## src/rtl/gpio_irq_pkg.sv

```systemverilog
// Shared types and constants for the GPIO interrupt scheduler.
// Imported by the capture cells and the scheduler top.
package gpio_irq_pkg;

  localparam int NUM_SRC = 3;

  localparam logic [1:0] SRC_INT0 = 2'd0;
  localparam logic [1:0] SRC_INT1 = 2'd1;
  localparam logic [1:0] SRC_PC   = 2'd2;

  typedef enum logic [1:0] {
    ST_IDLE,
    ST_REQ,
    ST_SERVICE
  } state_e;

endpackage

```

## src/rtl/gpio_irq_capture.sv

```systemverilog
// Per-source rising-edge capture with pending flag and sticky overrun.
// One instance per interrupt source.
module gpio_irq_capture (
  input  logic clk,
  input  logic reset,
  input  logic src_i,
  input  logic clr_i,
  input  logic status_clr_i,
  output logic pending_o,
  output logic overrun_o
);

  logic src_q;
  logic pend_q, pend_d;
  logic ovr_q, ovr_d;
  logic rise;

  // A new edge beats both the ack clear and the status clear.
  always_comb begin
    rise   = src_i & ~src_q;
    pend_d = rise | (pend_q & ~clr_i);
    ovr_d  = (rise & pend_q & ~clr_i) | (ovr_q & ~status_clr_i);
  end

  always_ff @(posedge clk) begin
    if (reset) begin
      src_q  <= 1'b0;
      pend_q <= 1'b0;
      ovr_q  <= 1'b0;
    end else begin
      src_q  <= src_i;
      pend_q <= pend_d;
      ovr_q  <= ovr_d;
    end
  end

  assign pending_o = pend_q;
  assign overrun_o = ovr_q;

endmodule

```

## src/rtl/gpio_irq_sched.sv

```systemverilog
// Interrupt scheduler: arbitrates captured GPIO events and runs the
// request/ack/EOI handshake toward the CPU.
module gpio_irq_sched #(
  parameter int ACK_TIMEOUT = 16,
  parameter bit PRIO_ROTATE = 1'b0
) (
  input  logic       clk,
  input  logic       reset,
  input  logic       irq_int0,
  input  logic       irq_int1,
  input  logic       irq_pinchange,
  input  logic [2:0] src_enable,
  input  logic       status_clr,
  input  logic       irq_ack,
  input  logic       irq_eoi,
  output logic       irq_req,
  output logic [1:0] irq_id,
  output logic       irq_busy,
  output logic [2:0] pending,
  output logic [2:0] overrun,
  output logic       ack_timeout
);

  import gpio_irq_pkg::*;

  state_e     state_q;
  logic       req_q, busy_q, tmo_q;
  logic [1:0] id_q, rr_q;
  logic [7:0] cnt_q;

  logic [2:0] src_w, clr_w, pend_w, ovr_w, cand_w;
  logic [1:0] start_w, win_w, idx;
  logic       found_w;

  assign src_w = {irq_pinchange, irq_int1, irq_int0};

  for (genvar g = 0; g < NUM_SRC; g++) begin : g_cap
    assign clr_w[g] = (state_q == ST_REQ) & irq_ack
                    & (id_q == 2'(g));
    gpio_irq_capture u_cap (
      .clk          (clk),
      .reset        (reset),
      .src_i        (src_w[g]),
      .clr_i        (clr_w[g]),
      .status_clr_i (status_clr),
      .pending_o    (pend_w[g]),
      .overrun_o    (ovr_w[g])
    );
  end

  assign cand_w = pend_w & src_enable;

  // Fixed priority is the rotating search pinned to start at INT0.
  always_comb begin
    start_w = SRC_INT0;
    if (PRIO_ROTATE)
      start_w = (rr_q == SRC_PC) ? SRC_INT0 : rr_q + 2'd1;
    win_w   = SRC_INT0;
    found_w = 1'b0;
    idx     = start_w;
    for (int k = 0; k < NUM_SRC; k++) begin
      if (!found_w && cand_w[idx]) begin
        win_w   = idx;
        found_w = 1'b1;
      end
      idx = (idx == SRC_PC) ? SRC_INT0 : idx + 2'd1;
    end
  end

  always_ff @(posedge clk) begin
    if (reset) begin
      state_q <= ST_IDLE;
      req_q   <= 1'b0;
      busy_q  <= 1'b0;
      tmo_q   <= 1'b0;
      id_q    <= SRC_INT0;
      rr_q    <= SRC_PC;
      cnt_q   <= 8'd0;
    end else begin
      if (status_clr)
        tmo_q <= 1'b0;
      unique case (state_q)
        ST_IDLE: begin
          if (found_w) begin
            id_q    <= win_w;
            req_q   <= 1'b1;
            cnt_q   <= 8'd0;
            state_q <= ST_REQ;
          end
        end
        ST_REQ: begin
          if (irq_ack) begin
            rr_q    <= id_q;
            req_q   <= 1'b0;
            busy_q  <= 1'b1;
            state_q <= ST_SERVICE;
          end else if (cnt_q == 8'(ACK_TIMEOUT - 1)) begin
            tmo_q   <= 1'b1;
            req_q   <= 1'b0;
            state_q <= ST_IDLE;
          end else begin
            cnt_q <= cnt_q + 8'd1;
          end
        end
        ST_SERVICE: begin
          if (irq_eoi) begin
            busy_q  <= 1'b0;
            state_q <= ST_IDLE;
          end
        end
        default: state_q <= ST_IDLE;
      endcase
    end
  end

  assign irq_req     = req_q;
  assign irq_busy    = busy_q;
  assign irq_id      = id_q;
  assign pending     = pend_w;
  assign overrun     = ovr_w;
  assign ack_timeout = tmo_q;

endmodule
```

## config.mk

```make
export PLATFORM = asap7
export DESIGN_NAME = gpio_irq_sched
export DESIGN_NICKNAME = d
export VERILOG_FILES = /design/src/rtl/gpio_irq_pkg.sv /design/src/rtl/gpio_irq_capture.sv /design/src/rtl/gpio_irq_sched.sv
export SDC_FILE = /design/constraint.sdc
export NUM_CORES = 1
export LEC_CHECK = 0
export ABC_AREA = 1
export BUFFER_PORTS_ARGS = -buffer_cell BUFx2_ASAP7_75t_R
export CAP_MARGIN = 30
export CORE_ASPECT_RATIO = 1.1
export CORE_UTILIZATION = 25
export CORNER = TC
export DETAILED_ROUTE_END_ITERATION = 6
export PLACE_DENSITY = 0.44
export SYNTH_ARGS = -nofsm -noshare
export SYNTH_HDL_FRONTEND = slang
export SYNTH_HIERARCHICAL = 1
export SYNTH_MINIMUM_KEEP_SIZE = 0
export SYNTH_SLANG_ARGS = --single-unit
export TNS_END_PERCENT = 50
```

## constraint.sdc

```tcl
# times in ps, capacitances in fF
create_clock -name clk -period 310 [get_ports clk]
set_input_delay 15.5 -clock clk [delete_from_list [all_inputs] [get_ports clk]]
set_output_delay 15.5 -clock clk [all_outputs]
set_load 1 [all_outputs]
```

Word level (Yosys, flattened, before mapping)
Index checks and enable logic that the tools add are counted.
Word-level totals
  logic and storage cells: 98
  flip-flop bits (word level): 24
  input bits: 11
  output and inout bits: 11
Cells by class
  muxes and demuxes: 25
  reductions and logical operators: 13
  bitwise operators: 33
  equal/unequal tests: 11
  add/subtract/negate cells: 1
Operator list (number)
  8-bit two-way mux: 3
  1-bit AND: 19
  8-bit case mux with 2 select lines: 1
  1-bit two-way mux: 13
  2-bit two-way mux: 5
  2-bit inequality test, second input constant: 5
  3-bit AND reduction: 3
  8-bit by 1-bit adder with 8-bit output, second input constant: 1
  8-bit by 4-bit equality test with 1-bit output, second input constant: 1
  1-bit inverter: 7
  1-bit bitwise OR: 6
  2-bit case mux with 3 select lines: 1
  2-bit by 1-bit equality test with 1-bit output, second input constant: 2
  2-bit equality test, second input constant: 2
  2-bit logical NOT: 2
  1-bit case mux with 2 select lines: 2
  4-bit AND reduction: 1
  2-bit nonzero test: 2
  3-bit AND: 1
  3-bit by 2-bit inequality test with 1-bit output, second input constant: 1
  1-bit logical AND: 2
  1-bit logical NOT: 2
  2-bit AND reduction: 1

Longest topological paths before layout
Gate-level depths: netlist of run 1.
  word-level depth: 10
  depth in mapped cells: 8
  mapped depth without buffers: 8

Modules after synthesis
The synthesis of run 1 kept the hierarchy.
Modules (own cells, without submodules)
  gpio_irq_sched: sequential area each 4.374 µm², area an instance 14.186 µm², times used 1, cells an instance 120
  gpio_irq_capture: sequential area each 0.875 µm², area an instance 1.837 µm², times used 3, cells an instance 13

Worst setup path after synthesis of run 1
Ideal clock, no wire load.
  kind: reg2reg
  start: reg cnt_q[0]
  end: reg cnt_q[7]
  path buffers: 0
  clock period less this slack: 238.0 ps
  arrival time: 217.8 ps
  path slack: 72.0 ps
  data required time: 289.7 ps
  setup time: 20.3 ps
  cell stages (with the launch flop): 7
  path through: DFFHQNx1 NOR2x2 AND2x4 AOI21x1 OAI21x1 AND2x2 NOR2x2
On the way
  cells in the longest elaborated chain, start to end: 4
  elaborated cells between the ends (all ways): 7
  classes of those cells: add/sub (1); eq/ne (2); mux (3); reduce/logical (1)
RTL lines
  start: declaration: line gpio_irq_sched.sv:29  | logic [7:0] cnt_q;
  start signal: assignment: line gpio_irq_sched.sv:102  | cnt_q <= cnt_q + 8'd1;
  8-bit by 1-bit adder with 8-bit output: line gpio_irq_sched.sv:102
  8-bit two-way mux: line gpio_irq_sched.sv:97  | end else if (cnt_q == 8'(ACK_TIMEOUT - 1)) begin
  8-bit two-way mux: line gpio_irq_sched.sv:92  | if (irq_ack) begin
  8-bit case mux with 2 select lines: line gpio_irq_sched.sv:82  | unique case (state_q)
Parallel ways exist; a longest one is shown, timed or not. The select of a mux whose other input is x is not followed.
A chain may end at the register's enable or synchronous reset.

Final worst setup path of run 1
  start: reg state_q[1]
  end: reg g_cap[2].u_cap.ovr_q
On the way
  cells in the longest elaborated chain, start to end: 6
RTL lines
  start: declaration: line gpio_irq_sched.sv:26  | state_e state_q;
  start signal: assignment: line gpio_irq_sched.sv:72  | state_q <= ST_IDLE;
  start signal: assignment: line gpio_irq_sched.sv:88  | state_q <= ST_REQ;
  start signal: assignment: line gpio_irq_sched.sv:96  | state_q <= ST_SERVICE;
  2-bit by 1-bit equality test with 1-bit output: line gpio_irq_sched.sv:38  | assign clr_w[g] = (state_q == ST_REQ) & irq_ack
  1-bit AND: line gpio_irq_sched.sv:38
  1-bit AND: line gpio_irq_sched.sv:39  | & (id_q == 2'(g));
  net clr_w[2]: line gpio_irq_sched.sv:31  | logic [2:0] src_w, clr_w, pend_w, ovr_w, cand_w;
  1-bit inverter: line gpio_irq_capture.sv:22  | ovr_d = (rise & pend_q & ~clr_i) | (ovr_q & ~status_clr_i);
  1-bit AND: line gpio_irq_capture.sv:22
  1-bit bitwise OR: line gpio_irq_capture.sv:22
  end signal: assignment: line gpio_irq_capture.sv:33  | ovr_q <= ovr_d;
  end: declaration: line gpio_irq_capture.sv:15  | logic ovr_q, ovr_d;
The timed path passes the listed nets, and every way through them passes these cells.

==> results of run 1 <==
## cell families after synthesis
logic type      Yosys count  share of synthesized area (%)
buf+inv                  28                           6.74
simple gates             70                           37.0
flops                    24                           35.5
compound gates           36                           19.9
xor+xnor                  1                          0.814
## critical path, stage by stage, from the launching register on
cell,delay (ps)
DFFHQNx1,83
NAND2x1,51
NOR2x1,37
AND3x1,29
NOR2x2,15
NAND2x2,10
AOI21x1,11
BUFx2,22
## final cells by class
| class | instances | area share [%] |
|---|---|---|
| multi-input cells | 107 | 47.1 |
| clock inverters | 1 | 0.302 |
| well taps | 68 | 8.21 |
| repair buffers | 31 | 9.35 |
| inverters | 27 | 5.19 |
| clock buffers | 3 | 0.905 |
| flip-flops and latches | 24 | 29.0 |
## sequential cells by signal, indices dropped and copies added (netlist names)
name                   cells
cnt_q                      8
g_cap.u_cap/overrun_o      3
g_cap.u_cap/pending_o      3
g_cap.u_cap/src_q          3
irq_id                     2
state_q                    2
ack_timeout                1
irq_busy                   1
irq_req                    1
## layout by cell type (no fill, tap or decap)
| master | synthesis | layout |
|---|---|---|
| OA211x2 | 1 | 1 |
| OA21x2 | 5 | 5 |
| NOR3x1 | 1 | 1 |
| INVx1 | 24 | 24 |
| AND2x2 | 8 | 8 |
| AOI21x1 | 15 | 15 |
| OR2x2 | 4 | 4 |
| BUFx2 | 1 | 34 |
| NOR2x1 | 11 | 11 |
| AND4x1 | 1 | 1 |
| OR3x1 | 3 | 3 |
| NAND2x2 | 6 | 6 |
| AND3x1 | 4 | 4 |
| AND2x4 | 4 | 4 |
| NAND2x1 | 20 | 20 |
| AOI22x1 | 1 | 1 |
| OAI21x1 | 6 | 6 |
| INVx2 | 1 | 1 |
| NOR2x2 | 6 | 6 |
| XNOR2x2 | 1 | 1 |
| INVx3 | 2 | 3 |
| NAND3x1 | 2 | 2 |
| DFFHQNx1 | 24 | 24 |
| AO21x1 | 8 | 8 |
## power by group through the flow
stage	Sequential [mW]	Combinational (mW)	Clock (mW)
after global placement	0.104	0.0410	0
final	0.0997	0.0422	0.0417
after CTS	0.0997	0.0429	0.0441
after detailed placement	0.104	0.0408	0
after floorplan	0.104	0.0315	0
after global routing	0.100	0.0448	0.0461
## what timing repair did
item                      in CTS  in global routing
hold buffers                  10                  0
resized for setup              0                  0
hold endpoints to repair      13                  0
## path summary, 6_finish.rpt
path | slack, ps | end
min | 5 | g_cap[0].u_cap/overrun_o$_SDFF_PP0_
min reg2reg | 64 | irq_req$_SDFFE_PP0P_
max | 45 | g_cap[2].u_cap/overrun_o$_SDFF_PP0_
max reg2reg | 45 | g_cap[2].u_cap/overrun_o$_SDFF_PP0_
## routing by layer
layer	vias up	part of all wire [%]	wire length [µm]
M2	645	48	161
M5	0	1.8	6
M1	566	-	-
M3	31	47	157
M4	10	3.6	12
M6	0	0	0
M7	-	0	0
## through the flow
step	total power [mW]	setup slack (ps)	std cells	util [%]	hold WS [ps]
2_1_floorplan	0.135	72.0	159	-	10.2
3_3_place_gp	0.145	54.6	247	29.9	41.8
3_5_place_dp	0.145	55.7	247	29.9	41.8
4_1_cts	0.187	42.3	261	31.2	3.40
5_1_grt	0.191	31.2	261	31.2	2.81
6_report	0.184	45.3	261	31.2	5.41
==> parameters.txt, run 1 <==
Parameter                              Value

Logic synthesis
  Post-Synthesis Cells    159
  Flip-flop cell with the highest count after synthesis    DFFHQNx1
  Syn_nets    170
  Number of distinct standard cells referenced by the synthesized netlist    24
  Area of the mapped netlist    19.7 µm²
  Proportion of register bits with asynchronous set or reset after synthesis    0%
  Warnings, synthesis    35
  Proportion of netlist area held by the largest area contributor    roughly 36%
  Post-synthesis cell type with the largest combined area    DFFHQNx1
  Largest cells by area after synthesis    DFFHQNx1 (36%), NAND2x1 (8.9%), AOI21x1 (8.9%)
  Register bit total from synthesis    24
  Cell types with the highest counts after synthesis    DFFHQNx1 (24), INVx1 (24), NAND2x1 (20)
  Synthesized area per cell    0.124 µm²
  Seq/Total Area, Yosys    between 30% and 40%

Final layout
  Fraction of final layout cells sized beyond drive strength 1    37.8%
  Final design instance area without fill    roughly 24 µm²
  Final net count    around 210
  Combined area of the multi-input logic cells    between 10 and 15 µm²
  Count of inserted antenna diode cells    0
  Number of fillers in the final layout    399
  Area delta synth->final    22.6%
  Register cell area after layout    7.00 µm²

Detailed routing
  Total iterations of the first detailed-routing run    2
  Wire length after detailed routing    337 µm
  Violation count after the first detailed-route iteration    1
  Routed length per instance    1.29 µm
  Via/cell ratio    4.80
  Detail Route Antenna Nets    0
  Via Count    1252
  DRC violations left    0

Global routing
  Grt M2 use    8.95%
  Maximum number of pins on one net before global-route repair    18
  GR Util M4    about 1.3%
  Vias in the first global route    1224
  Layer with the highest usage after global routing    M2
  Total overflow reported by the global router    0
  M3 Use GR    under 10%
  Global-route wire length before repair    562 µm
  Overall fraction of global-route tracks in use    3.76%

Worst setup path
  Maximum fanout along the worst path    5
  Required time reported for the critical path endpoint    355 ps
  Data arrival at the endpoint of the critical path    310 ps
  Setup CP Type    reg -> reg
  Category of the worst setup path launch point    flip-flop
  Worst reg-to-reg path cell count    7
  Reg-to-Reg Start    state_q[1]$_SDFFE_PP0P_
  Start point of the critical path    state_q[1]$_SDFFE_PP0P_
  Endpoint kind of the worst setup timing path    flip-flop

Pwr
  Largest vdd supply drop    1.76 mV
  Internal power    125 µW
  Lkg Pwr    slightly below 20 nW
  Proportion of power drawn by flip-flops and latches    54.3%
  Power per standard cell area    7600 nW/µm²
  Clk network pwr share    22.7%
  Share of total power in combinational logic    23.0%
  Net Sw Power    58.7 µW
  Switching Share    32.0%

Min path
  Path category of the worst min-delay check    in -> reg
  Hold-critical path depth    4
  Launch instance of the worst min-delay path    status_clr

Flow run
  Max-capacitance violation count    0

STA
  Maximum achievable frequency    3780 MHz
  Slew headroom    between 70% and 80%
  Final sum of negative setup slack    0 ps
  Unrepaired setup endpoints after global routing    no
  Slew of the pin with the lowest slew margin    89.2 ps
  Clock skew after layout    4.37 ps
  Number of pins exceeding their max-slew limit in the final report    0
  Final clock period utilization by the worst path    roughly 85%
  Final number of hold-violating endpoints    0
  Final number of setup-violating endpoints    0
  Final min period    265 ps

Clock tree
  Maximum root-to-sink buffer count    2
  Clock tree from TritonCTS    done
  Clock H-tree levels    1
  Cell chosen for the clock root    BUFx2
  Total setup buffers inserted after CTS    0
  Clock-pin slew of the registers on the worst-case setup and hold paths    44 ps
  Source-to-sink clock delay at the later pin of the worst-skew pair    51 ps
  Clock buffer count from CTS    3
  Number of clock sinks seen by CTS    24

Placement
  HPWL after detailed placement    267 µm
  IO buf count    21
  Cell Area, Placed    23.1 µm²
  Routability congestion estimate from global placement    roughly 0.54

Floorplanning
  Std cell rows    34
  Core area    77.3 µm²
  Chip height    11.3 µm
  I/O Pins    22
  Initial Util    approximately a quarter
  Area enclosed by the die boundary    about 120 µm²
  Die boundary width    10.5 µm

Status
  Status    complete, no violations
No activity file was read; power rests on OpenSTA's default activity.
==> inputs of run 2 (changes only) <==
CORE_ASPECT_RATIO = 0.6   (was 1.1)
==> run 2 against run 1 <==
Effect of this change: combinational power decreased by 0.9%; clock power increased by 25%; cell count decreased by 7.7%; count of clock-buffer cells in the layout increased by 1; die area increased by 0.95%; non-clock buffer count decreased by 2; flip-flop and latch count unchanged; first-iteration DRC count increased to 11 times the previous value; core utilization decreased by 0.53 points; clock skew decreased by 1.0 ps; sequential power about the same; global-route usage increased by 0.15 points.
==> parameters.txt, run 2 (same netlist as run 1, synthesis figures left out) <==
Parameter                              Value

Status
  Status    complete, no violations

STA
  Final number of hold-violating endpoints    0
  Final number of setup-violating endpoints    0
  Slew of the pin with the lowest slew margin    89.2 ps
  Final clock period utilization by the worst path    81.5%
  Final worst slack    57.3 ps
  Maximum achievable frequency    3960 MHz
  Clock skew after layout    3.33 ps
  Unrepaired setup endpoints after global routing    no
  Number of pins exceeding their max-slew limit in the final report    0
  Final worst hold slack    0.959 ps
  Slew headroom    72.1%
  Final min period    approximately 250 ps
  Final sum of negative setup slack    0 ps

Min path
  Launch instance of the worst min-delay path    reset
  Path category of the worst min-delay check    in -> reg
  Hold-critical path depth    2
  Hold worst-path end    g_cap[0].u_cap/overrun_o$_SDFF_PP0_

Worst setup path
  Worst reg-to-reg path cell count    6
  Critical Path Most Common Cell    NOR2x2
  Peak per-stage delay on the critical path    73 ps
  Data arrival at the endpoint of the critical path    a little under 300 ps
  Slowest stage cell, crit path    DFFHQNx1
  Required time reported for the critical path endpoint    353 ps
  Endpoint kind of the worst setup timing path    flip-flop
  End of the worst register-to-register path    cnt_q[7]$_SDFFE_PP0P_
  Category of the worst setup path launch point    flip-flop
  Setup CP Type    reg -> reg
  Setup slack of the most critical reg-to-reg path    approximately 57 ps
  Reg-to-Reg Start    cnt_q[0]$_SDFFE_PP0P_
  Critical Path, Cell by Cell    NOR2x2, AND2x4, AOI21x1, OAI21x1, AND2x2, NOR2x2
  Maximum fanout along the worst path    8
  Start point of the critical path    cnt_q[0]$_SDFFE_PP0P_

Clock tree
  Number of clock sinks seen by CTS    24
  Clock H-tree levels    1
  Hold_buf cts    8
  Count of instances resized after the clock tree is built    0
  Clock tree from TritonCTS    done
  Source-to-sink clock delay at the later pin of the worst-skew pair    54 ps
  Clock-pin slew of the registers on the worst-case setup and hold paths    26 ps
  Cell chosen for the clock root    BUFx4
  Clock buffer count from CTS    3
  Maximum root-to-sink buffer count    2
  Total setup buffers inserted after CTS    0

Detailed routing
  Routed length per instance    1.44 µm
  Violation count after the first detailed-route iteration    11
  Via/cell ratio    5.32
  DRC violations left    0
  Detail Route Antenna Nets    0
  Wire length after detailed routing    347 µm
  Via Count    1281
  Total iterations of the first detailed-routing run    2

Placement
  Worst slack, placed    57.0 ps
  IO buf count    21
  Placed insts    229
  Routability congestion estimate from global placement    0.494
  HPWL after detailed placement    286 µm

Final layout
  Final cell count without fillers    241
  Count of inserted antenna diode cells    0
  Most common cell after layout, fill and taps aside    BUFx2
  Flip-flop count of the largest register after layout    8
  Final net count    203
  Area delta synth->final    19.9%
  Largest reg by FF count    cnt_q
  Commonest non-fill, non-tap cells in the layout    BUFx2 (29), INVx1 (24), DFFHQNx1 (24)
  Core occupancy in the finished layout    30.7%
  Fraction of final layout cells sized beyond drive strength 1    37.2%

Global routing
  Maximum number of pins on one net before global-route repair    18
  Overall fraction of global-route tracks in use    3.90%
  Vias in the first global route    1274
  Total overflow reported by the global router    0
  Global-route wire length before repair    581 µm

Pwr
  Power per standard cell area    8210 nW/µm²
  Lkg Pwr    19.9 nW
  Largest vdd supply drop    1.88 mV

Floorplanning
  Initial Util    about a quarter
  Std cell rows    25
  Chip height    8.88 µm
  Die boundary width    13.5 µm
  Area enclosed by the die boundary    119 µm²
  Core area    76.9 µm²
  I/O Pins    22

Flow run
  Max-capacitance violation count    0
-- run 2: cell types whose count changed in the layout (fill, tap and decap cells not counted), sizes merged --
cell and change:
BUF -1, INV -1
-- run 2: how the worst max path moves through the flow --
stage / to / cells past startpoint
2_1_floorplan: cnt_q[7]$_SDFFE_PP0P_ / 6
3_3_place_gp: irq_id[0]$_SDFFE_PP0P_ / 7
3_5_place_dp: irq_id[0]$_SDFFE_PP0P_ / 7
4_1_cts: irq_id[0]$_SDFFE_PP0P_ / 7
5_1_grt: cnt_q[3]$_SDFFE_PP0P_ / 8
6_report: cnt_q[7]$_SDFFE_PP0P_ / 6
-- run 2: through the flow --
stage | power (mW) | cell area (µm²)
after global routing | 0.202 | 23.6
after floorplan | 0.135 | 19.7
after detailed placement | 0.145 | 22.6
after CTS | 0.197 | 23.6
final | 0.194 | 23.6
after global placement | 0.145 | 22.6
-- run 2: final cells by class --
class | instances | area, µm²
Clock buffer | 4 | 0.423
Fill cell | 401 | 53.3
Inverter | 27 | 1.25
Multi-Input combinational cell | 107 | 11.4
Sequential cell | 24 | 7.00
Tap cell | 50 | 1.46
Timing Repair Buffer | 29 | 2.11
-- run 2: power by group --
part	internal [mW]	switching (mW)
sequential	0.0963	0.00396
clock	0.0235	0.0284
combinational	0.0171	0.0246
-- run 2: critical path: cells and delay by family (launching register included) --
family	cells	cell delay, ps
and+or+nand+nor	4	99
DFF	1	73
AOI/OAI and AO/OA	2	68
-- run 2: routing by layer --
| layer | track usage, % | routed length [µm] |
|---|---|---|
| M2 | 10.3 | 181 |
| M7 | 0 | 0 |
| M6 | 0 | 0 |
| M3 | 6.06 | 133 |
| M4 | 1.14 | 13 |
| M5 | 1.75 | 18 |
==> inputs of run 3 (changes only) <==
ABC_AREA = 0   (was 1)
PLACE_DENSITY = 0.45   (was 0.44)
clock period = 240 ps   (was 310 ps; I/O delays follow)
==> run 3 against run 2 <==
Effect of this change: the run now ends with negative setup slack unresolved; critical path depth unchanged; hold slack improved by 1.2 ps; final area fell by 1.2%; largest cell class unchanged; highest routed layer unchanged.
==> parameters.txt, run 3 <==
Parameter                              Value

Final layout
  Most common cell after layout, fill and taps aside    BUFx2
  Area delta synth->final    36.1%
  Final net count    206
  Largest reg by FF count    cnt_q
  Count of inserted antenna diode cells    0
  Number of fillers in the final layout    318
  Fraction of final layout cells sized beyond drive strength 1    47.9%
  Commonest non-fill, non-tap cells in the layout    BUFx2 (35), BUFx3 (26), DFFHQNx1 (24)
  Flip-flop count of the largest register after layout    8

Worst setup path
  Critical Path, Cell by Cell    OR4x2, OR5x2, BUFx6f, AOI21x1, OR3x1, AND4x1
  Start point of the critical path    cnt_q[3]$_SDFFE_PP0P_
  Setup CP Type    reg -> reg
  Peak per-stage delay on the critical path    59 ps
  Required time reported for the critical path endpoint    282 ps
  Reg-to-Reg Start    cnt_q[3]$_SDFFE_PP0P_
  Slowest stage cell, crit path    DFFHQNx1
  Maximum fanout along the worst path    3
  Endpoint kind of the worst setup timing path    flip-flop
  Category of the worst setup path launch point    flip-flop
  Data arrival at the endpoint of the critical path    302 ps

Global routing
  Overall fraction of global-route tracks in use    4.45%
  Total overflow reported by the global router    0
  Maximum number of pins on one net before global-route repair    15
  Global-route wire length before repair    around 600 µm
  Vias in the first global route    between 1000 and 1500

Pwr
  Clk network pwr share    between 20% and 30%
  Total power after layout    254 µW
  Lkg Pwr    22.4 nW
  Largest vdd supply drop    roughly 4.9 mV
  Switching Share    28.7%
  Net Sw Power    between 70 and 80 µW
  Internal power    181 µW
  Share of total power in combinational logic    24.4%
  Power per standard cell area    10900 nW/µm²
  Proportion of power drawn by flip-flops and latches    50.6%

Logic synthesis
  Flip-flop cell with the highest count after synthesis    DFFHQNx1
  Area fraction in and, or, nand and nor cells after synthesis    26.5%
  Compound-gate portion of the synthesized area    between 20% and 30%
  Register bit total from synthesis    24
  Post-Synthesis Cells    about 130
  Largest cells by area after synthesis    DFFHQNx1 (41%), AOI21x1 (6.8%), INVx1 (5.9%)
  Area of the mapped netlist    17.1 µm²
  Cell types with the highest counts after synthesis    DFFHQNx1 (24), INVx1 (23), AOI21x1 (10), NAND2x1 (10), AND2x2 (9)
  Proportion of netlist area held by the largest area contributor    40.8%
  Warnings, synthesis    35
  Number of distinct standard cells referenced by the synthesized netlist    26
  Adder and majority gate portion of the synthesized area    0%
  Synthesized area per cell    0.129 µm²
  Post-synthesis cell type with the largest combined area    DFFHQNx1
  Syn_nets    about 140
  Seq/Total Area, Yosys    40.8%
  Largest family of logic cells by synthesized area    simple AND/OR/NAND/NOR gates
  Proportion of register bits with asynchronous set or reset after synthesis    0%
  Cell with the most instances after synthesis    DFFHQNx1
  Post-synthesis share of cell area spent on xor and xnor gates    0%

Floorplanning
  Initial Util    26.0%
  Die boundary width    12.7 µm
  Std cell rows    23
  Core area    66.1 µm²
  I/O Pins    22
  Area enclosed by the die boundary    about 110 µm²
  Chip height    8.42 µm

STA
  Final worst slack    -19.9 ps
  Final worst hold slack    2.20 ps
  Clock skew after layout    4.64 ps
  Maximum achievable frequency    3850 MHz
  Final sum of negative setup slack    -99.9 ps
  Final number of setup-violating endpoints    10
  Number of pins exceeding their max-slew limit in the final report    0
  Final clock period utilization by the worst path    108%
  Slew of the pin with the lowest slew margin    69.3 ps
  Slew headroom    78.4%
  Final number of hold-violating endpoints    0
  Final min period    260 ps
  Unrepaired setup endpoints after global routing    yes

Detailed routing
  Via Count    1380
  Routed length per instance    1.53 µm
  Via/cell ratio    5.75
  Total iterations of the first detailed-routing run    2
  Wire length after detailed routing    ~370 µm
  Detail Route Antenna Nets    0
  Violation count after the first detailed-route iteration    18
  DRC violations left    0

Clock tree
  Cell chosen for the clock root    BUFx4
  Clock tree from TritonCTS    done
  Clock H-tree levels    1
  Clock-pin slew of the registers on the worst-case setup and hold paths    29 ps
  Number of clock sinks seen by CTS    24
  Maximum root-to-sink buffer count    2
  Clock buffer count from CTS    3
  Source-to-sink clock delay at the later pin of the worst-skew pair    56 ps

Placement
  Routability congestion estimate from global placement    between 0.4 and 0.5
  IO buf count    21
  HPWL after detailed placement    302 µm

Flow run
  Max-capacitance violation count    0

Status
  Failing checks    negative setup slack
  Status    complete, but fails checks

Min path
  Path category of the worst min-delay check    in -> reg
  Launch instance of the worst min-delay path    irq_int1
==> run 3: changes by cell type after synthesis, moves of 3 or more <==
cell,before,now
OAI22x1,0,4
NAND2x2,6,0
OR3x1,3,7
NOR2x1,11,1
NAND2x1,20,10
AOI21x1,15,10
AND4x1,1,6
AO21x1,8,5
NOR2x2,6,0
==> run 3: kinds of logic (layout without fill, tap and decap cells) <==
| kind of cell | Yosys count | after routing |
|---|---|---|
| AND/OR/NAND/NOR | 47 | 47 |
| AO/OA/AOI/OAI | 34 | 34 |
| buffers and inverters | 28 | 89 |
| flip-flops | 24 | 24 |
==> run 3: cell type report <==
type / count / area, µm² / area share, %
clock buffers: 3 / 0.306 / 1.31
clock inverters: 1 / 0.0729 / 0.313
inverters: 23 / 1.01 / 4.31
multi-input cells: 81 / 8.63 / 37.0
flip-flops and latches: 24 / 7.00 / 30.0
well taps: 46 / 1.34 / 5.75
repair buffers: 62 / 4.97 / 21.3
==> run 3: path summary, 6_finish.rpt <==
check	end	slack, ps	depth (start not counted)
worst min-delay path	g_cap[1].u_cap/pending_o$_SDFF_PP0_	2	4
worst min register to register	g_cap[2].u_cap/pending_o$_SDFF_PP0_	66	2
worst max register to register	cnt_q[1]$_SDFFE_PP0P_	-20	6
worst max-delay path	cnt_q[1]$_SDFFE_PP0P_	-20	6
==> run 3: what timing repair did <==
action	4_1_cts	5_1_grt
setup buffers	1	0
pin swaps	6	0
hold buffers	13	1
hold endpoints to repair	16	1
setup endpoints to repair	10	10
resized for setup	2	0
==> run 3: layer usage <==
metal / GRT usage [%] / vias up / wire length [µm]
M7: 0 / - / 0
M3: 7.60 / 77 / 145
M4: 1.36 / 15 / 24
M5: 0.818 / 0 / 14
M1: - / 570 / -
M6: 0 / 0 / 0
M2: 11.8 / 718 / 184
==> run 3: stage by stage <==
stage                     area (µm²)  cells  util, %  worst slack (ps)
after floorplan                 17.1    133        -             -54.9
after global placement          21.8    221     33.0             -21.4
after detailed placement        21.8    221     33.0             -23.9
after CTS                       23.3    239     35.2             -20.2
after global routing            23.3    240     35.3             -29.4
final                           23.3    240     35.3             -19.9
==> run 3: power by group through the flow <==
stage | clock [mW] | sequential [mW] | combinational (mW)
global route | 0.0675 | 0.129 | 0.0653
floorplan | 0 | 0.134 | 0.0392
CTS | 0.0653 | 0.129 | 0.0625
detailed placement | 0 | 0.134 | 0.0586
finish | 0.0636 | 0.129 | 0.0622
global placement | 0 | 0.134 | 0.0586
==> run 3: worst max-delay path, delay by kind of cell, from the launching register on <==
kind	cells	cell delay, ps
flip-flops	1	59
AO/OA/AOI/OAI	1	16
buffers and inverters	1	21
AND/OR/NAND/NOR	4	152
